File: src/rtl/bc_pkg.sv
// bc_pkg: shared encodings for the basic-computer sequence controller
// (bus sources, ALU ops, control-strobe bit positions, opcodes, T states).
package bc_pkg;

  localparam int unsigned CTRL_W = 21;

  typedef enum logic [2:0] {
    BUS_NONE = 3'b000,
    BUS_PC   = 3'b001,
    BUS_AR   = 3'b010,
    BUS_AC   = 3'b011,
    BUS_IR   = 3'b100,
    BUS_DR   = 3'b101,
    BUS_MEM  = 3'b110,
    BUS_TR   = 3'b111
  } bus_sel_e;

  typedef enum logic [2:0] {
    ALU_ADD  = 3'b000,
    ALU_AND  = 3'b001,
    ALU_DR   = 3'b010,
    ALU_CMA  = 3'b011,
    ALU_CIR  = 3'b100,
    ALU_CIL  = 3'b101,
    ALU_INPR = 3'b110,
    ALU_NOP  = 3'b111
  } alu_sel_e;

  typedef enum logic [4:0] {
    C_AR_LD   = 5'd0,
    C_AR_INR  = 5'd1,
    C_AR_CLR  = 5'd2,
    C_PC_LD   = 5'd3,
    C_PC_INR  = 5'd4,
    C_PC_CLR  = 5'd5,
    C_DR_LD   = 5'd6,
    C_DR_INR  = 5'd7,
    C_DR_CLR  = 5'd8,
    C_AC_LD   = 5'd9,
    C_AC_INR  = 5'd10,
    C_AC_CLR  = 5'd11,
    C_IR_LD   = 5'd12,
    C_TR_LD   = 5'd13,
    C_TR_INR  = 5'd14,
    C_TR_CLR  = 5'd15,
    C_MEM_WR  = 5'd16,
    C_E_LD    = 5'd17,
    C_E_CMP   = 5'd18,
    C_E_CLR   = 5'd19,
    C_OUTR_LD = 5'd20
  } ctrl_bit_e;

  typedef enum logic [2:0] {
    OP_AND = 3'd0,
    OP_ADD = 3'd1,
    OP_LDA = 3'd2,
    OP_STA = 3'd3,
    OP_BUN = 3'd4,
    OP_BSA = 3'd5,
    OP_ISZ = 3'd6,
    OP_REG = 3'd7
  } opcode_e;

  typedef enum logic [2:0] {
    T0 = 3'd0, T1 = 3'd1, T2 = 3'd2, T3 = 3'd3,
    T4 = 3'd4, T5 = 3'd5, T6 = 3'd6, T7 = 3'd7
  } t_state_e;

  // Opcode field -> one-hot D0..D7.
  function automatic logic [7:0] dec_onehot(input logic [2:0] op);
    return 8'b1 << op;
  endfunction

endpackage

File: src/rtl/bc_seq_controller_if.sv
// bc_seq_controller_if: controller <-> datapath signal bundle.
// FGI/FGO are present only when BC_INTR_EN is defined.
interface bc_seq_controller_if
  import bc_pkg::*;
#(
  parameter int unsigned WIDTH = 16,
  parameter int unsigned SC_W  = 3
);

`ifdef BC_INTR_EN
  logic              FGI;
  logic              FGO;
`endif
  logic [WIDTH-1:0]  IR;
  logic              CO;
  logic              Z;
  logic              N;
  logic              OVF;
  logic              E_IN;
  logic              DR_Z;
  logic [2:0]        BUS_SEL;
  logic [CTRL_W-1:0] CTRL;
  logic [2:0]        ALU_SEL;
  logic [SC_W-1:0]   T_STATE;
  logic              HALT;

  modport master (
`ifdef BC_INTR_EN
    input  FGI, FGO,
`endif
    input  IR, CO, Z, N, OVF, E_IN, DR_Z,
    output BUS_SEL, CTRL, ALU_SEL, T_STATE, HALT
  );

  modport slave (
`ifdef BC_INTR_EN
    output FGI, FGO,
`endif
    output IR, CO, Z, N, OVF, E_IN, DR_Z,
    input  BUS_SEL, CTRL, ALU_SEL, T_STATE, HALT
  );

endinterface

File: src/rtl/bc_seq_counter.sv
// bc_seq_counter: sequence counter with clear/increment/hold and one-hot T decode.
module bc_seq_counter #(
  parameter int unsigned SC_W = 3
) (
  input  logic                   clk,
  input  logic                   rst,
  input  logic                   clr,
  input  logic                   inr,
  output logic [SC_W-1:0]        sc,
  output logic [(2**SC_W)-1:0]   t_onehot
);

  logic [SC_W-1:0] sc_q, sc_d;

  // Next count: clear beats increment; neither asserted holds.
  always_comb begin
    sc_d = sc_q;
    if (clr)      sc_d = '0;
    else if (inr) sc_d = sc_q + SC_W'(1);
  end

  // Count register.
  always_ff @(posedge clk or posedge rst) begin
    if (rst) sc_q <= '0;
    else     sc_q <= sc_d;
  end

  // One-hot decode of the current count.
  always_comb begin
    t_onehot       = '0;
    t_onehot[sc_q] = 1'b1;
  end

  assign sc = sc_q;

endmodule

File: src/rtl/bc_seq_controller.sv
// bc_seq_controller: hardwired controller for the basic computer.
// Owns SC, latched decode D0..D7, I and S; drives bus select, strobes, ALU op.
// Optional interrupt / I/O support is enabled with the BC_INTR_EN macro.
module bc_seq_controller
  import bc_pkg::*;
#(
  parameter int unsigned WIDTH  = 16,
  parameter int unsigned ADDR_W = 12,
  parameter int unsigned SC_W   = 3
) (
  input  logic                 clk,
  input  logic                 rst,
  bc_seq_controller_if.master  bus
);

  logic [WIDTH-1:0]      ir;
  logic [SC_W-1:0]       sc;
  logic [(2**SC_W)-1:0]  t;
  logic                  sc_clr, sc_inr, clr_req, active;
  logic                  s_q, s_d, i_q, i_d, live_q, live_d;
  logic [7:0]            d_q, d_d;
  bus_sel_e              bus_sel;
  alu_sel_e              alu_sel;
  logic [CTRL_W-1:0]     ctrl;
  logic                  irq_cyc;
  logic                  unused_sigs;

`ifdef BC_INTR_EN
  logic ien_q, ien_d, r_q, r_d;
  assign irq_cyc = r_q & (t[T0] | t[T1] | t[T2]);
`else
  assign irq_cyc = 1'b0;
`endif

  assign ir = bus.IR;

  // live_q is low while reset is held and for the cycle after release, so the
  // controller idles there and T0 work begins on the first edge after release.
  assign active = live_q & s_q;
  assign sc_clr = active & clr_req;
  assign sc_inr = active & ~clr_req;

  bc_seq_counter #(.SC_W(SC_W)) u_sc (
    .clk      (clk),
    .rst      (rst),
    .clr      (sc_clr),
    .inr      (sc_inr),
    .sc       (sc),
    .t_onehot (t)
  );

  // Control decode: strobes, bus source, ALU op, SC clear and next flag state.
  always_comb begin
    bus_sel = BUS_NONE;
    alu_sel = ALU_NOP;
    ctrl    = '0;
    clr_req = 1'b0;
    s_d     = s_q;
    i_d     = i_q;
    d_d     = d_q;
    live_d  = 1'b1;
`ifdef BC_INTR_EN
    ien_d   = ien_q;
    r_d     = r_q;
`endif
    if (active) begin
      if (irq_cyc) begin
`ifdef BC_INTR_EN
        if (t[T0]) begin
          ctrl[C_AR_CLR] = 1'b1;
          bus_sel        = BUS_PC;
          ctrl[C_TR_LD]  = 1'b1;
        end else if (t[T1]) begin
          bus_sel        = BUS_TR;
          ctrl[C_MEM_WR] = 1'b1;
          ctrl[C_PC_CLR] = 1'b1;
        end else begin
          ctrl[C_PC_INR] = 1'b1;
          ien_d          = 1'b0;
          r_d            = 1'b0;
          clr_req        = 1'b1;
        end
`endif
      end else if (t[T0]) begin
        bus_sel       = BUS_PC;
        ctrl[C_AR_LD] = 1'b1;
      end else if (t[T1]) begin
        bus_sel        = BUS_MEM;
        ctrl[C_IR_LD]  = 1'b1;
        ctrl[C_PC_INR] = 1'b1;
      end else if (t[T2]) begin
        bus_sel       = BUS_IR;
        ctrl[C_AR_LD] = 1'b1;
        d_d           = dec_onehot(ir[ADDR_W+2:ADDR_W]);
        i_d           = ir[ADDR_W+3];
      end else if (t[T3]) begin
        if (!d_q[OP_REG]) begin
          if (i_q) begin
            bus_sel       = BUS_MEM;
            ctrl[C_AR_LD] = 1'b1;
          end
        end else if (!i_q) begin
          clr_req = 1'b1;
          if      (ir[11]) ctrl[C_AC_CLR] = 1'b1;
          else if (ir[10]) ctrl[C_E_CLR]  = 1'b1;
          else if (ir[9]) begin
            ctrl[C_AC_LD] = 1'b1;
            alu_sel       = ALU_CMA;
          end
          else if (ir[8])  ctrl[C_E_CMP]  = 1'b1;
          else if (ir[7]) begin
            ctrl[C_AC_LD] = 1'b1;
            alu_sel       = ALU_CIR;
          end
          else if (ir[6]) begin
            ctrl[C_AC_LD] = 1'b1;
            alu_sel       = ALU_CIL;
          end
          else if (ir[5])  ctrl[C_AC_INR] = 1'b1;
          else if (ir[4])  ctrl[C_PC_INR] = ~bus.N;
          else if (ir[3])  ctrl[C_PC_INR] = bus.N;
          else if (ir[2])  ctrl[C_PC_INR] = bus.Z;
          else if (ir[1])  ctrl[C_PC_INR] = ~bus.E_IN;
          else if (ir[0])  s_d            = 1'b0;
        end else begin
          clr_req = 1'b1;
`ifdef BC_INTR_EN
          if (ir[11]) begin
            ctrl[C_AC_LD] = 1'b1;
            alu_sel       = ALU_INPR;
          end
          else if (ir[10]) begin
            bus_sel         = BUS_AC;
            ctrl[C_OUTR_LD] = 1'b1;
          end
          else if (ir[9])  ctrl[C_PC_INR] = bus.FGI;
          else if (ir[8])  ctrl[C_PC_INR] = bus.FGO;
          else if (ir[7])  ien_d          = 1'b1;
          else if (ir[6])  ien_d          = 1'b0;
`endif
        end
      end else if (t[T4] && (d_q[OP_AND] || d_q[OP_ADD] || d_q[OP_LDA] || d_q[OP_ISZ])) begin
        bus_sel       = BUS_MEM;
        ctrl[C_DR_LD] = 1'b1;
      end else if (t[T4] && d_q[OP_STA]) begin
        bus_sel        = BUS_AC;
        ctrl[C_MEM_WR] = 1'b1;
        clr_req        = 1'b1;
      end else if (t[T4] && d_q[OP_BUN]) begin
        bus_sel       = BUS_AR;
        ctrl[C_PC_LD] = 1'b1;
        clr_req       = 1'b1;
      end else if (t[T4] && d_q[OP_BSA]) begin
        bus_sel        = BUS_PC;
        ctrl[C_MEM_WR] = 1'b1;
        ctrl[C_AR_INR] = 1'b1;
      end else if (t[T5] && d_q[OP_AND]) begin
        ctrl[C_AC_LD] = 1'b1;
        alu_sel       = ALU_AND;
        clr_req       = 1'b1;
      end else if (t[T5] && d_q[OP_ADD]) begin
        ctrl[C_AC_LD] = 1'b1;
        ctrl[C_E_LD]  = 1'b1;
        alu_sel       = ALU_ADD;
        clr_req       = 1'b1;
      end else if (t[T5] && d_q[OP_LDA]) begin
        ctrl[C_AC_LD] = 1'b1;
        alu_sel       = ALU_DR;
        clr_req       = 1'b1;
      end else if (t[T5] && d_q[OP_BSA]) begin
        bus_sel       = BUS_AR;
        ctrl[C_PC_LD] = 1'b1;
        clr_req       = 1'b1;
      end else if (t[T5] && d_q[OP_ISZ]) begin
        ctrl[C_DR_INR] = 1'b1;
      end else if (t[T6] && d_q[OP_ISZ]) begin
        bus_sel        = BUS_DR;
        ctrl[C_MEM_WR] = 1'b1;
        ctrl[C_PC_INR] = bus.DR_Z;
        clr_req        = 1'b1;
      end else begin
        // Unreachable (T,D) pair: return to T0 so SC never wraps past T6.
        clr_req = 1'b1;
      end
`ifdef BC_INTR_EN
      if (!(t[T0] || t[T1] || t[T2]) && ien_q && (bus.FGI || bus.FGO))
        r_d = 1'b1;
`endif
    end
  end

  // Controller flag registers.
  always_ff @(posedge clk or posedge rst) begin
    if (rst) begin
      s_q    <= 1'b1;
      i_q    <= 1'b0;
      d_q    <= '0;
      live_q <= 1'b0;
`ifdef BC_INTR_EN
      ien_q  <= 1'b0;
      r_q    <= 1'b0;
`endif
    end else begin
      s_q    <= s_d;
      i_q    <= i_d;
      d_q    <= d_d;
      live_q <= live_d;
`ifdef BC_INTR_EN
      ien_q  <= ien_d;
      r_q    <= r_d;
`endif
    end
  end

  assign bus.BUS_SEL = bus_sel;
  assign bus.CTRL    = ctrl;
  assign bus.ALU_SEL = alu_sel;
  assign bus.T_STATE = sc;
  assign bus.HALT    = ~s_q;

  // CO feeds E directly in the datapath and OVF is observe-only.
  assign unused_sigs = ^{bus.CO, bus.OVF, ir, t};

endmodule
File: src/flat_wrapper.sv
// flat-port wrapper written by rule: the top's interface ports become plain ports
module bc_seq_controller_flat import bc_pkg::*;
#(
  parameter int unsigned WIDTH  = 16,
  parameter int unsigned ADDR_W = 12,
  parameter int unsigned SC_W   = 3
)
  (clk, rst, bus_IR, bus_CO, bus_Z, bus_N, bus_OVF, bus_E_IN, bus_DR_Z, bus_BUS_SEL, bus_CTRL, bus_ALU_SEL, bus_T_STATE, bus_HALT);
  bc_seq_controller_if #(.WIDTH(WIDTH), .SC_W(SC_W)) bus_i ();
  input  logic clk;
  input  logic rst;
  input wire logic [$bits(bus_i.IR)-1:0] bus_IR;
  input wire logic [$bits(bus_i.CO)-1:0] bus_CO;
  input wire logic [$bits(bus_i.Z)-1:0] bus_Z;
  input wire logic [$bits(bus_i.N)-1:0] bus_N;
  input wire logic [$bits(bus_i.OVF)-1:0] bus_OVF;
  input wire logic [$bits(bus_i.E_IN)-1:0] bus_E_IN;
  input wire logic [$bits(bus_i.DR_Z)-1:0] bus_DR_Z;
  output wire logic [$bits(bus_i.BUS_SEL)-1:0] bus_BUS_SEL;
  output wire logic [$bits(bus_i.CTRL)-1:0] bus_CTRL;
  output wire logic [$bits(bus_i.ALU_SEL)-1:0] bus_ALU_SEL;
  output wire logic [$bits(bus_i.T_STATE)-1:0] bus_T_STATE;
  output wire logic [$bits(bus_i.HALT)-1:0] bus_HALT;
  assign bus_i.IR = bus_IR;
  assign bus_i.CO = bus_CO;
  assign bus_i.Z = bus_Z;
  assign bus_i.N = bus_N;
  assign bus_i.OVF = bus_OVF;
  assign bus_i.E_IN = bus_E_IN;
  assign bus_i.DR_Z = bus_DR_Z;
  assign bus_BUS_SEL = bus_i.BUS_SEL;
  assign bus_CTRL = bus_i.CTRL;
  assign bus_ALU_SEL = bus_i.ALU_SEL;
  assign bus_T_STATE = bus_i.T_STATE;
  assign bus_HALT = bus_i.HALT;
  bc_seq_controller #(.WIDTH(WIDTH), .ADDR_W(ADDR_W), .SC_W(SC_W)) u_core (.clk(clk), .rst(rst), .bus(bus_i));
endmodule
File: config.mk
export PLATFORM = asap7
export DESIGN_NAME = bc_seq_controller_flat
export DESIGN_NICKNAME = d
export VERILOG_FILES = /design/src/rtl/bc_pkg.sv /design/src/rtl/bc_seq_controller_if.sv /design/src/rtl/bc_seq_counter.sv /design/src/rtl/bc_seq_controller.sv /design/src/flat_wrapper.sv
export SDC_FILE = /design/constraint.sdc
export NUM_CORES = 1
export LEC_CHECK = 0
export BUFFER_PORTS_ARGS = -buffer_cell BUFx2_ASAP7_75t_R
export CAP_MARGIN = 10
export CORE_MARGIN = 2.5
export CORE_UTILIZATION = 42
export CORNER = TC
export CTS_BUF_LIST = BUFx2_ASAP7_75t_R
export DETAILED_ROUTE_END_ITERATION = 7
export GPL_TIMING_DRIVEN = 1
export PLACE_DENSITY = 0.71
export SLEW_MARGIN = 20
export SYNTH_ARGS = -nofsm -noshare
export SYNTH_HDL_FRONTEND = slang
export SYNTH_SLANG_ARGS = --single-unit
File: constraint.sdc
# times in ps, capacitances in fF
create_clock -name clk -period 289 [get_ports clk]
set_clock_uncertainty 5 [all_clocks]
set_input_delay 14.45 -clock clk [delete_from_list [all_inputs] [get_ports clk]]
set_output_delay 14.45 -clock clk [all_outputs]
set_load 5 [all_outputs]
File: asap7_excerpts/config.mk
# From asap7/config.mk (excerpt)
# A value set with ?= is a default, which the design's own settings replace.
export DONT_USE_CELLS          = *x1p*_ASAP7* *xp*_ASAP7*
export DONT_USE_CELLS          += SDF* ICG*
export IO_PLACER_H             ?= M4
export IO_PLACER_V             ?= M5
export PLACE_DENSITY ?= 0.60
export MIN_ROUTING_LAYER       ?= M2
export MIN_CLK_ROUTING_LAYER   ?= M4
export MAX_ROUTING_LAYER       ?= M7
File: asap7_excerpts/tech.lef
# From asap7/lef/asap7_tech_1x_201209.lef (excerpt)
LAYER M2
  TYPE ROUTING ;
  DIRECTION HORIZONTAL ;
  WIDTH 0.018 ;
  PITCH 0.045 0.036 ;
END M2
LAYER M3
  TYPE ROUTING ;
  DIRECTION VERTICAL ;
  PITCH 0.036 ;
  WIDTH 0.018 ;
END M3
LAYER M4
  TYPE ROUTING ;
  DIRECTION HORIZONTAL ;
  PITCH 0.048 ;
  WIDTH 0.024 ;
END M4
LAYER M5
  TYPE ROUTING ;
  DIRECTION VERTICAL ;
  PITCH 0.048 ;
  WIDTH 0.024 ;
END M5
LAYER M6
  TYPE ROUTING ;
  DIRECTION HORIZONTAL ;
  PITCH 0.064 ;
  WIDTH 0.032 ;
END M6
LAYER M7
  TYPE ROUTING ;
  DIRECTION VERTICAL ;
  PITCH 0.064 ;
  WIDTH 0.032 ;
  TYPE ROUTING ;
  DIRECTION VERTICAL ;
END M7
# From asap7/lef/asap7sc7p5t_28_R_1x_220121a.lef (excerpt)
SITE asap7sc7p5t
  CLASS CORE ;
  SIZE 0.054 BY 0.270 ;
END asap7sc7p5t
File: asap7_excerpts/setRC.tcl
# From asap7/setRC.tcl (excerpt)
# kohm/um and fF/um, for estimates until the routed wires are extracted.
set_layer_rc -layer M2 -resistance 4.62311E-02 -capacitance 1.84542E-01
set_layer_rc -layer M3 -resistance 3.63251E-02 -capacitance 1.53955E-01
set_layer_rc -layer M4 -resistance 2.03083E-02 -capacitance 1.89434E-01
set_layer_rc -layer M5 -resistance 1.93005E-02 -capacitance 1.71593E-01
set_layer_rc -layer M6 -resistance 1.18619E-02 -capacitance 1.76146E-01
set_layer_rc -layer M7 -resistance 1.25311E-02 -capacitance 1.47030E-01
set_wire_rc -signal -resistance 3.23151E-02 -capacitance 1.73323E-01
set_wire_rc -clock -resistance 5.13971E-02 -capacitance 1.44549E-01
File: asap7_excerpts/cells.lib
/* Excerpt of the cell library that the flow read, with its values unchanged. It holds, for a
   selection of cell families, the type with the most total area after synthesis of the first run.
   It also covers part of the worst setup path after layout of the first run. Delay tables are given
   for some arcs of that path, cut to the rows and columns near its slews and loads. All files have
   the units and conditions of the first. Other cells, attributes and tables are omitted. */
/* asap7/lib/NLDM/asap7sc7p5t_AO_RVT_TT_nldm_211120.lib.gz */
library (asap7sc7p5t_AO_RVT_TT_nldm_211120) {
  delay_model : table_lookup;
  capacitive_load_unit (1,ff);
  leakage_power_unit : "1pW";
  time_unit : "1ps";
  voltage_unit : "1V";
  input_threshold_pct_fall : 50;
  input_threshold_pct_rise : 50;
  nom_temperature : 25;
  nom_voltage : 0.7;
  output_threshold_pct_fall : 50;
  output_threshold_pct_rise : 50;
  slew_lower_threshold_pct_fall : 10;
  slew_lower_threshold_pct_rise : 10;
  slew_upper_threshold_pct_fall : 90;
  slew_upper_threshold_pct_rise : 90;
  operating_conditions (PVT_0P7V_25C) {
    process : 1;
    temperature : 25;
    voltage : 0.7;
  }
  cell (AO21x1_ASAP7_75t_R) {
    area : 0.08748;
    leakage_power () {
      value : 121.333;
    }
    pin (Y) {
      direction : output;
      function : "(A1 * A2) + (B)";
      max_capacitance : 46.08;
    }
    pin (A1) {
      direction : input;
      capacitance : 0.556025;
    }
    pin (A2) {
      direction : input;
      capacitance : 0.57002;
    }
    pin (B) {
      direction : input;
      capacitance : 0.570737;
    }
  }
}
/* asap7/lib/NLDM/asap7sc7p5t_INVBUF_RVT_TT_nldm_220122.lib.gz */
library (asap7sc7p5t_INVBUF_RVT_TT_nldm_211120) {
  lu_table_template (delay_template_7x7_x1) {
    variable_1 : input_net_transition;
    variable_2 : total_output_net_capacitance;
  }
  cell (BUFx3_ASAP7_75t_R) {
    area : 0.08748;
    pin (Y) {
      direction : output;
      function : "A";
      max_capacitance : 92.16;
      timing () {
        related_pin : "A";
        timing_sense : positive_unate;
        timing_type : combinational;
        cell_fall (delay_template_7x7_x1) {
          index_1 ("10, 20");
          index_2 ("1.44, 2.88, 5.76");
          values ( \
            "18.3329, 20.5664, 24.3236", \
            "22.0225, 24.2364, 27.9728" \
          );
        }
      }
    }
    pin (A) {
      direction : input;
      capacitance : 0.62959;
    }
  }
}
/* asap7/lib/NLDM/asap7sc7p5t_OA_RVT_TT_nldm_211120.lib.gz */
library (asap7sc7p5t_OA_RVT_TT_nldm_211120) {
  lu_table_template (delay_template_7x7_x1) {
    variable_1 : input_net_transition;
    variable_2 : total_output_net_capacitance;
  }
  cell (OAI21x1_ASAP7_75t_R) {
    area : 0.11664;
    pin (Y) {
      direction : output;
      function : "(!A1 * !A2) + (!B)";
      max_capacitance : 46.08;
      timing () {
        related_pin : "A1";
        timing_sense : negative_unate;
        timing_type : combinational;
        cell_fall (delay_template_7x7_x1) {
          index_1 ("10, 20, 40");
          index_2 ("0.72, 1.44");
          values ( \
            "8.78214, 10.9496", \
            "10.4612, 12.9974", \
            "12.9795, 16.0822" \
          );
        }
      }
    }
    pin (A1) {
      direction : input;
      capacitance : 1.1124;
    }
    pin (A2) {
      direction : input;
      capacitance : 0.952497;
    }
    pin (B) {
      direction : input;
      capacitance : 1.25069;
    }
  }
}
/* asap7/lib/NLDM/asap7sc7p5t_SEQ_RVT_TT_nldm_220123.lib */
library (asap7sc7p5t_SEQ_RVT_TT_nldm_220123) {
  lu_table_template (delay_template_7x7) {
    variable_1 : input_net_transition;
    variable_2 : total_output_net_capacitance;
  }
  cell (DFFASRHQNx1_ASAP7_75t_R) {
    area : 0.37908;
    leakage_power () {
      value : 288.555;
    }
    pin (QN) {
      direction : output;
      function : "IQN";
      max_capacitance : 46.08;
      timing () {
        related_pin : "CLK";
        timing_sense : non_unate;
        timing_type : rising_edge;
        cell_fall (delay_template_7x7) {
          index_1 ("20, 40");
          index_2 ("1.44, 2.88, 5.76");
          values ( \
            "63.2169, 72.3062, 85.7377", \
            "68.8819, 77.9739, 91.4094" \
          );
        }
      }
    }
    pin (CLK) {
      direction : input;
      capacitance : 0.462899;
    }
    pin (D) {
      direction : input;
      capacitance : 0.561679;
    }
    pin (RESETN) {
      direction : input;
      capacitance : 0.73979;
    }
    pin (SETN) {
      direction : input;
      capacitance : 1.07945;
    }
    ff (IQN,IQNN) {
      clear : "!SETN";
      clocked_on : "CLK";
      next_state : "!D";
      preset : "!RESETN";
    }
  }
}
/* asap7/lib/NLDM/asap7sc7p5t_SIMPLE_RVT_TT_nldm_211120.lib.gz */
library (asap7sc7p5t_SIMPLE_RVT_TT_nldm_211120) {
  lu_table_template (delay_template_7x7_x1) {
    variable_1 : input_net_transition;
    variable_2 : total_output_net_capacitance;
  }
  cell (AND3x2_ASAP7_75t_R) {
    area : 0.10206;
    pin (Y) {
      direction : output;
      function : "(A * B * C)";
      max_capacitance : 92.16;
      timing () {
        related_pin : "C";
        timing_sense : positive_unate;
        timing_type : combinational;
        cell_rise (delay_template_7x7_x1) {
          index_1 ("20, 40");
          index_2 ("1.44, 2.88, 5.76");
          values ( \
            "31.2282, 35.4503, 42.4822", \
            "34.4081, 38.6783, 45.7225" \
          );
        }
      }
    }
    pin (A) {
      direction : input;
      capacitance : 0.590458;
    }
    pin (B) {
      direction : input;
      capacitance : 0.550805;
    }
    pin (C) {
      direction : input;
      capacitance : 0.584114;
    }
  }
  cell (AND4x1_ASAP7_75t_R) {
    area : 0.10206;
    leakage_power () {
      value : 92.1278;
    }
    pin (Y) {
      direction : output;
      function : "(A * B * C * D)";
      max_capacitance : 46.08;
    }
    pin (A) {
      direction : input;
      capacitance : 0.59462;
    }
    pin (B) {
      direction : input;
      capacitance : 0.552521;
    }
    pin (C) {
      direction : input;
      capacitance : 0.549304;
    }
    pin (D) {
      direction : input;
      capacitance : 0.567779;
    }
  }
}
; ---- Yosys cells after proc, flatten, opt, wreduce, memory -nomap -nowiden
; Cells that the tools add are included.
[word_totals]
reg_bits = 14
input_bits = 24
out_inout_bits = 31
wordCells = 218
[classes]
addsub = 1
magnitude_cmp = 2
n_shift = 1
n_mux = 170
bitwise = 22
reduce_logical = 17
[op_table]
columns = operator, n
row1 = two-way mux 3 bit, 42
row2 = two-way mux 1 bit, 92
row3 = two-way mux 2 bit, 29
row4 = two-way mux 4 bit, 6
row5 = inverter 1 bit, 19
row6 = AND reduction 19 bit, 1
row7 = logical AND 1 bit, 11
row8 = left shift 1 x 3 -> 8 bit (first input constant), 1
row9 = less-than comparator 3 x 4 -> 1 bit (second input constant), 1
row10 = AND reduction 4 bit, 1
row11 = adder 3 x 1 -> 3 bit (second input constant), 1
row12 = bitwise AND 1 bit, 3
row13 = demux 1 bit (select 3 bit), 1
row14 = greater-or-equal comparator 3 x 1 -> 1 bit (second input constant), 1
row15 = logical OR 1 bit, 3
row16 = nonzero test 2 bit, 1

; ---- Longest topological paths before layout
; Gate-level depths: netlist of the first run.
[logic_depth]
depth_word = 23
ltp_mapped = 6
depth_no_buf = 5

; ---- By module
; Synthesis of the first run repeated with hierarchy kept, for this count alone.
[unflattened]
hier_cells = 180
hier_area_um2 = 20.587
[by_module_without_submodules]
columns = module, instances, cells_per_inst, area_each_um2, seq_area_each_um2
row1 = bc_seq_controller, 1, 152, 17.204, 4.170
row2 = bc_seq_counter, 1, 28, 3.383, 1.137

; ---- Worst setup path before layout of the first run
; No wires, ideal clock.
[synth_timing]
kind = register to register
start = reg u_core.s_q
end = reg u_core.d_q[4]
setup_time_ps = 28.3
t_arrival_ps = 237.2
t_required_ps = 255.7
setup_slack_ps = 18.5
path_stages_with_launch = 6
path_buffers = 0
period_less_slack_ps = 270.5
path_cell_list = DFFASRHQNx1 -> NOR2x1 -> AND2x2 -> NAND2x1 -> OR4x1 -> OAI21x1
[synth_via]
elab_chain_len = 2
[synth_rtl]
columns = item, line
row1 = "start, declared", bc_seq_controller.sv:20  ; logic s_q, s_d, i_q, i_d, live_q, live_d;
row2 = "start signal, assigned", bc_seq_controller.sv:195  ; s_q <= 1'b1;
row3 = "start signal, assigned", bc_seq_controller.sv:204  ; s_q <= s_d;
row4 = bitwise AND 1 bit, bc_seq_controller.sv:39  ; assign active = live_q & s_q;
row5 = AND reduction 4 bit (no source line), --
row6 = "end signal, assigned", bc_seq_controller.sv:197  ; d_q <= '0;
row7 = "end signal, assigned", bc_seq_controller.sv:206  ; d_q <= d_d;
row8 = "end, declared", bc_seq_controller.sv:21  ; logic [7:0] d_q, d_d;
; No other way between the ends.
; A chain may end at the register's enable or synchronous reset.

; ---- Worst setup path after layout of the first run
[layout_timing]
start = reg u_core.u_sc.sc_q[1], in the netlist u_core.u_sc.sc[1]
end = out bus_ALU_SEL[1]
[layout_via]
elab_chain_len = 16
elab_cells_between_ends = 22
cone_classes = order compare: 2 / mux: 13 / reduce/logical: 7
[layout_rtl]
columns = item, line
row1 = "start, declared", bc_seq_counter.sv:13  ; logic [SC_W-1:0] sc_q, sc_d;
row2 = "start signal, assigned", bc_seq_counter.sv:24  ; if (rst) sc_q <= '0;
row3 = "start signal, assigned", bc_seq_counter.sv:25  ; else sc_q <= sc_d;
row4 = less-than comparator 3 x 4 -> 1 bit (not written as such) / greater-or-equal comparator 3 x 1 -> 1 bit (equally long branches), bc_seq_counter.sv:31  ; t_onehot[sc_q] = 1'b1;
row5 = logical AND 1 bit (not written as such), bc_seq_counter.sv:31
row6 = two-way mux 1 bit (not written as such), bc_seq_counter.sv:31
row7 = demux 1 bit (select 3 bit) (*), bc_seq_counter.sv:31
row8 = logical AND 1 bit, bc_seq_controller.sv:161  ; end else if (t[T5] && d_q[OP_ADD]) begin
row9 = two-way mux 3 bit, bc_seq_controller.sv:161
row10 = two-way mux 3 bit, bc_seq_controller.sv:157  ; end else if (t[T5] && d_q[OP_AND]) begin
row11 = two-way mux 3 bit, bc_seq_controller.sv:153  ; end else if (t[T4] && d_q[OP_BSA]) begin
row12 = two-way mux 3 bit, bc_seq_controller.sv:149  ; end else if (t[T4] && d_q[OP_BUN]) begin
row13 = two-way mux 3 bit, bc_seq_controller.sv:145  ; end else if (t[T4] && d_q[OP_STA]) begin
row14 = two-way mux 3 bit, bc_seq_controller.sv:142  ; end else if (t[T4] && (d_q[OP_AND] || d_q[OP_ADD] || d_q[OP_LDA] || d_q[OP_ISZ])) begin
row15 = two-way mux 3 bit, bc_seq_controller.sv:96  ; end else if (t[T3]) begin
row16 = two-way mux 3 bit, bc_seq_controller.sv:91  ; end else if (t[T2]) begin
row17 = two-way mux 3 bit, bc_seq_controller.sv:87  ; end else if (t[T1]) begin
row18 = two-way mux 3 bit (*), bc_seq_controller.sv:84  ; end else if (t[T0]) begin
row19 = two-way mux 3 bit (*), bc_seq_controller.sv:66  ; if (active) begin
row20 = "end, declared", flat_wrapper.sv:21  ; output wire logic [$bits(bus_i.ALU_SEL)-1:0] bus_ALU_SEL;
; Mark *: on every way between the ends. The rest lies on a longest branch, timed or not.

; ---- The excerpt's cells in the synthesized netlist of the first run
[synth_cell_usage]
columns = cell_type, n, total_area_um2
row1 = DFFASRHQNx1, 14, 5.307
row2 = AO21x1, 14, 1.225
row3 = AND4x1, 11, 1.123
row4 = OAI21x1, 5, 0.583
row5 = types not in the excerpt (24), 113, 9.885
row6 = all cells, 157, 18.123

; ---- Worst setup path after layout of the first run, arc by arc
; Extracted parasitics: loads include the wires, and delays are computed at the effective capacitance, not at the whole load.
[layout_launch]
kind = register to output
launch_clock_arrival_ps = 43.2
[layout_arcs]
columns = cell_type, arc, edge_in_out, wire_delay_in_ps, input_transition_ps, fanout, output_load_fF, cell_delay_ps, t_out_ps
row1 = DFFASRHQNx1, CLK to QN, rise to fall, 0.0, 28.2, 2, 2.55, 72.4, 115.6
row2 = NOR2x1, B to Y, fall to rise, 0.3, 36.4, 2, 1.87, 21.6, 137.5
row3 = AND3x2, C to Y, rise to rise, 0.3, 27.4, 3, 2.21, 34.5, 172.4
row4 = AND4x2, D to Y, rise to rise, 0.3, 18.5, 8, 5.19, 48.7, 221.4
row5 = OA211x2, B to Y, rise to rise, 0.9, 34.7, 1, 1.19, 33.3, 255.6
row6 = OAI21x1, A1 to Y, rise to fall, 0.1, 13.2, 1, 0.89, 9.8, 265.4
row7 = BUFx3, A to Y, fall to fall, 0.1, 18.3, 1, 5.61, 26.7, 292.2
[layout_capture]
t_arrival_ps = 293.1
t_required_ps = 269.5
setup_slack_ps = -23.6

==> summary.md, run 1 <==
| Metric | Value |
|---|---|
| Die Area | 134 µm² |
| GPL Wtd Cong | 0.491 |
| DR DRC count | 0 |
| Drt via density | between 6 and 7 |
| Final instance area | 27.4 µm² |
| Unique masters post-synth | 28 |
| Hold path startpoint | bus_IR[15] |
| Leak | 30.9 nW |
| WHS Endpoint | u_core.i_q$_DFFE_PP0P_ |
| Avg WL per Cell | 1.97 µm |
| First-pass GRT wire length | 871 µm |
| Syn avg cell area | around 0.12 µm² |
| Final nets | between 200 and 300 |
| Synth area leader | DFFASRHQNx1 |
| Hold Vio Cnt, Final | 0 |
| Total power | 0.0000859 W |
| Share of layout cells above drive strength 1 | 0.494 |
| FF-to-FF path depth | 8 |
| Maximum vdd drop | 0.00145 V |
| Core area | 40.2 µm² |
| DR WL M3 | 287 µm |
| DR WL M4 | approximately 69 µm |
| Final antenna-violating net count | 0 |
| CTS buffer count | 3 |
| Cell Pwr Density | 3140 nW/µm² |
| M2 wire length | ~180 µm |
| Endpoint class of the critical path | output port |
| RSZ-0062 raised after global routing | true |
| Crit share post-route | 1.08 |
| Detail Placement HPWL | 451 µm |
| Die width | 11.6 µm |
| ANT cells | 0 |
| DP Worst Slack | 14.9 ps |
| Syn-to-layout area delta | 50.9% |
| Tot GR Track Use | 0.0500 |
| Max Root-Sink Buffers | 2 |
| H-Tree Depth | 1 |
| Row count | 23 |
| CTS root buffer | BUFx2 |
| Crit start category | register |
| Worst R2R Start | u_core.u_sc.sc[0]$_DFFE_PP0P_ |
| Slew Limit Fails | 0 |
| Status | finished, violations left |
| Critical path required time | ~270 ps |
| # IOs | 55 |
| Mapped Cells | 157 |
| Ranking of synthesized cells by area | DFFASRHQNx1 29%, AO21x1 6.8%, AND4x1 6.2% |
| Max-cap violations | 0 |
| Worst Setup Slack, final | -23.6 ps |
| Post-layout min period | 313 ps |
| WS Path Type | register to output port |
| CTS tree | built |
| Netlist Area Pre-Place | 18.1 µm² |
| Largest net degree at the start of global routing | 16 |
| Drt pass-1 iters | 2 |
| Die Y | approximately 12 µm |
| Setup-failing EPs final | 14 |
| Worst Tran Pin Value | 128 ps |
| Failing checks | setup timing |
| Most common cell after layout, fill and taps aside | BUFx2 |
| Hold Crit Depth | 3 |
| Fmax | about 3.2 GHz |
| R2r endpoint | u_core.u_sc.sc[1]$_DFFE_PP0P_ |
| Post-synthesis register bit count | 14 |
| Crit path DAT | around 300 ps |
| Reg2reg setup slack | -6 ps |
| Most frequent cells in the layout | 38 x BUFx2, 37 x BUFx3, 20 x INVx1 |
| Wirelength, routed | ~590 µm |
| Via Count | 1,880 |
| Setup TNS Final | -196 ps |
| Port bufs | between 40 and 50 |
| Worst-skew pair later-pin latency | between 40 and 50 ps |
| Post-synth top area share | 0.293 |
| Yosys warnings | 1 |
| Initial Util | 0.450 |
| DRT iter0 DRCs | 17 |
| Clock Pin Slew Worst Setup and Hold Paths | 28 ps |
| CTS sink count | 14 |
| Seq/Total Area, Yosys | 0.293 |
| Hold_ws | 1.69 ps |
| Relative slew margins | 0.599 |
| Placed cell area | 23.5 µm² |
| Hold Path Class | input port to register |
| Vias in the first global route | 1,752 |
| CP max FO | 8 |
| GRT overflow | 0 |
power by group:
group | internal, W | total, W | switching [W]
combinational | 0.00000584 | 0.0000170 | 0.0000112
sequential | 0.0000369 | 0.0000370 | 0.000000144
clock | 0.0000116 | 0.0000318 | 0.0000202
total | 0.0000543 | 0.0000859 | 0.0000315
registers in the layout, summed over array words and instances (netlist names):
name / flops
u_core.u_sc.sc: 3
u_core.s_q: 1
u_core.i_q: 1
u_core.live_q: 1
u_core.d_q: 8
worst max-delay path, cell delays in order (launching register included):
cell and delay, ps:
DFFASRHQNx1 72, NOR2x1 22, AND3x2 35, AND4x2 49
OA211x2 33, OAI21x1 10, BUFx3 27
layout make-up:
class,count,area [µm²]
sequential,14,5.31
tap,46,1.34
multi-input combinational,106,11.1
timing repair buffer,82,7.25
fill,225,12.9
clock buffer,3,0.219
clock inverter,1,0.0583
tie,22,0.962
inverter,23,1.12
through the flow:
step                 util  std cells
CTS                 0.667        295
finish              0.680        297
global route        0.680        297
global placement    0.583        266
floorplan               -        177
detailed placement  0.583        266
kinds of logic (layout without fill, tap and decap cells):
| group | Yosys count | in the layout | synth area share |
|---|---|---|---|
| buffers and inverters | 35 | 109 | 0.117 |
| AND/OR/NAND/NOR | 65 | 65 | 0.346 |
| XOR/XNOR | 1 | 1 | 0.00885 |
| AO/OA/AOI/OAI | 40 | 40 | 0.230 |
| other | 2 | 22 | 0.00483 |
| flip-flops | 14 | 14 | 0.293 |
cell usage after synthesis:
| cell | instances |
|---|---|
| OA211x2 | 4 |
| INVx1 | 21 |
| AOI21x1 | 2 |
| AO32x1 | 1 |
| AO22x1 | 1 |
| AND4x1 | 11 |
| AO21x1 | 14 |
| AO221x1 | 2 |
| AND2x2 | 10 |
| BUFx6f | 3 |
| NOR2x1 | 10 |
| OR4x1 | 6 |
| NAND2x1 | 5 |
| NOR3x1 | 1 |
| OAI21x1 | 5 |
| OR3x1 | 7 |
| OR5x1 | 2 |
| NAND2x2 | 1 |
| AND5x1 | 5 |
| TIELOx1 | 1 |
| OA21x2 | 11 |
| BUFx2 | 9 |
| AND3x1 | 4 |
| INVx2 | 2 |
| OR2x2 | 3 |
| TIEHIx1 | 1 |
| DFFASRHQNx1 | 14 |
| XNOR2x2 | 1 |
metal layers:
| layer | up-vias | share of wire | GRT usage |
|---|---|---|---|
| M1 | 717 | - | - |
| M2 | 958 | 0.30 | 0.0940 |
| M3 | 159 | 0.49 | 0.105 |
| M4 | 46 | 0.12 | 0.0192 |
| M5 | 0 | 0.087 | 0.0250 |
| M6 | 0 | 0 | 0 |
| M7 | - | 0 | 0 |
how the worst max path moves through the flow:
stage,start,end,depth (start not counted)
2_1_floorplan,u_core.s_q$_DFFE_PP1P_,u_core.d_q[4]$_DFFE_PP0P_,5
3_3_place_gp,u_core.u_sc.sc[2]$_DFFE_PP0P_,u_core.u_sc.sc[1]$_DFFE_PP0P_,6
3_5_place_dp,u_core.u_sc.sc[0]$_DFFE_PP0P_,bus_CTRL[4],6
4_1_cts,u_core.u_sc.sc[0]$_DFFE_PP0P_,bus_CTRL[4],6
5_1_grt,u_core.u_sc.sc[1]$_DFFE_PP0P_,bus_CTRL[4],6
6_report,u_core.u_sc.sc[1]$_DFFE_PP0P_,bus_ALU_SEL[1],6
what timing repair did:
action / CTS / global route
endpoints found under the hold margin: 18 / 0
gates resized for setup: 37 / 12
hold buffers: 7 / 0
setup buffers: 18 / 3
endpoints found under the setup margin: 15 / 19
pin swaps: 14 / 15
(Power assumes the default switching activity.)
==> run 2, diff against run 1 <==
--- a/constraint.sdc
+++ b/constraint.sdc
@@ -4,3 +4,3 @@
 set_input_delay 14.45 -clock clk [delete_from_list [all_inputs] [get_ports clk]]
 set_output_delay 14.45 -clock clk [all_outputs]
-set_load 5 [all_outputs]
+set_load 0.5 [all_outputs]
==> run 2 against run 1 <==
Critical path depth up 2. Critical endpoint is now bus_CTRL[1]. Hold slack better by 4.0 ps. Sequential cell count unchanged. Power down 2.9%. Final area down 4.0%. Critical path type unchanged. Combinational power down 15%. Via count down 5.1%. The run still ends with setup timing unresolved. Register-to-register slack better by 7 ps.
==> summary.md, run 2 (synthesis results as in run 1) <==
| Metric | Value |
|---|---|
| Worst Tran Pin Value | 124 ps (-4.60 ps) |
| DR DRC count | 0 (unchanged) |
| Final instance area | 26.3 µm² (-4.0%) |
| # IOs | 55 (unchanged) |
| Largest net degree at the start of global routing | 16 (unchanged) |
| Most frequent cells in the layout | 40 x BUFx2, 31 x BUFx3, 21 x INVx1 |
| CTS root buffer | BUFx2 |
| Hold Path Class | input port to async pin |
| CP startpoint | u_core.u_sc.sc[1]$_DFFE_PP0P_ |
| Maximum vdd drop | 0.00151 V (+4.1%) |
| WS Path Type | register to output port |
| Post-layout min period | 304 ps (-8.65 ps) |
| RSZ-0062 raised after global routing | true |
| Reg2reg setup slack | 0.8 ps (+7 ps) |
| Worst Setup Slack, final | -14.9 ps (+8.65 ps) |
| Crit share post-route | 1.05 (-0.0299) |
| Cell Pwr Density | 3180 nW/µm² (+1.2%) |
| Initial Util | 0.450 (unchanged) |
| Crit start category | register |
| Critical path required time | 270 ps (about the same) |
| Leak | 27.3 nW (-12%) |
| GPL Wtd Cong | 0.490 (-0.16%) |
| Biggest register | u_core.d_q |
| Detail Placement HPWL | 448 µm (-0.62%) |
| Slew Limit Fails | 0 (unchanged) |
| Tot GR Track Use | 0.0477 (-0.00230) |
| Syn-to-layout area delta | 44.9% |
| Max-cap violations | 0 (unchanged) |
| Hold Vio Cnt, Final | 0 (unchanged) |
| Worst-skew pair later-pin latency | 44 ps (about the same) |
| R2r endpoint | u_core.u_sc.sc[1]$_DFFE_PP0P_ |
| Row count | 23 (unchanged) |
| Drt via density | 6.19 (-2.1%) |
| Max Root-Sink Buffers | 2 (unchanged) |
| Total power | 0.0000834 W (-2.9%) |
| Endpoint class of the critical path | output port |
| Die Area | 134 µm² (unchanged) |
| Largest register FFs | 8 (unchanged) |
| Relative slew margins | 0.613 (+0.0144) |
| Share of layout cells above drive strength 1 | 0.471 (-0.0229) |
| Setup-failing EPs final | 12 (-2) |
| ANT cells | 0 (unchanged) |
| DRT iter0 DRCs | 39 (+22) |
| CP max FO | 3 (-5) |
| Status | finished, violations left |
| Cells after DPL | 265 (-0.38%) |
| Setup TNS Final | -108 ps (+88.1 ps) |
| Final antenna-violating net count | 0 (unchanged) |
| CTS tree | built |
| Post-Layout Cell Count | 288 (-3.0%) |
| Vias in the first global route | 1,694 (-3.3%) |
| Wirelength, routed | 548 µm (-6.3%) |
| Die width | 11.6 µm (unchanged) |
| First-pass GRT wire length | 833 µm (-4.4%) |
| Clock Pin Slew Worst Setup and Hold Paths | 28 ps (about the same) |
| Die Y | 11.6 µm (unchanged) |
| CTS buffer count | 3 (unchanged) |
| Failing checks | setup timing |
| H-Tree Depth | 1 (unchanged) |
| FF-to-FF path depth | 8 (unchanged) |
| Port bufs | 45 (unchanged) |
| Crit path DAT | 284 ps (-9 ps) |
| CTS sink count | 14 (unchanged) |
| Core area | 40.2 µm² (unchanged) |
| Via Count | 1,784 (-5.1%) |
| Drt pass-1 iters | 3 (+1) |
| Final nets | 267 (-3.3%) |
| Worst R2R Start | u_core.u_sc.sc[1]$_DFFE_PP0P_ |
| Fmax | 3.29 GHz (+2.8%) |
| GRT overflow | 0 (unchanged) |
| Hold_ws | 5.71 ps (+4.02 ps) |
| Avg WL per Cell | 1.90 µm (-3.4%) |
| Most common cell after layout, fill and taps aside | BUFx2 |
| Placed cell area | 23.4 µm² (-0.37%) |
[run 2: timing repair]
item | 4_1_cts | 5_1_grt
endpoints found under the setup margin | 13 | 19
setup buffers | 8 | 4
hold buffers | 6 | 1
pin swaps | 14 | 14
gates resized for setup | 14 | 14
hold endpoints to repair | 18 | 1
[run 2: final cells by class]
| type | instances | area [µm²] |
|---|---|---|
| Fill cell | 234 | 14.0 |
| Multi-Input combinational cell | 106 | 11.2 |
| Timing Repair Buffer | 73 | 6.14 |
| Sequential cell | 14 | 5.31 |
| Tap cell | 46 | 1.34 |
| Inverter | 23 | 1.04 |
| Tie cell | 22 | 0.962 |
| Clock buffer | 3 | 0.219 |
| Clock inverter | 1 | 0.0583 |
[run 2: how the worst max path moves through the flow]
stage | slack, ps | to | depth (start not counted)
floorplan | 33 | u_core.u_sc.sc[1]$_DFFE_PP0P_ | 5
global placement | 17 | u_core.u_sc.sc[1]$_DFFE_PP0P_ | 5
detailed placement | 14 | bus_CTRL[4] | 6
CTS | -23 | bus_CTRL[4] | 6
global route | -27 | bus_CTRL[1] | 8
finish | -15 | bus_CTRL[1] | 8
[run 2: layer usage]
metal  up-vias  GRT usage  wire, µm
M5           2     0.0253        51
M6           0          0         0
M1         699          -         -
M3         122     0.0983       266
M7           -          0         0
M4          42     0.0210        54
M2         919     0.0880       175
[run 2: where the power goes]
part           switching [W]  internal (W)   total, W
sequential       0.000000146     0.0000369  0.0000370
clock              0.0000203     0.0000116  0.0000319
combinational     0.00000844    0.00000601  0.0000145
total              0.0000289     0.0000545  0.0000834
[run 2: metrics by stage]
stage          utilization  setup WS (ps)
6_report             0.653          -14.9
5_1_grt              0.653          -27.4
4_1_cts              0.623          -23.0
3_5_place_dp         0.581           13.7
3_3_place_gp         0.581           16.9
2_1_floorplan            -           33.3
[run 2: worst max-delay path, cell delays in order, from the launching register on]
cell,delay (ps)
DFFASRHQNx1,68
BUFx3,28
BUFx6f,20
NAND2x2,13
NOR3x1,17
OR3x1,34
OR4x1,34
INVx1,10
BUFx3,16
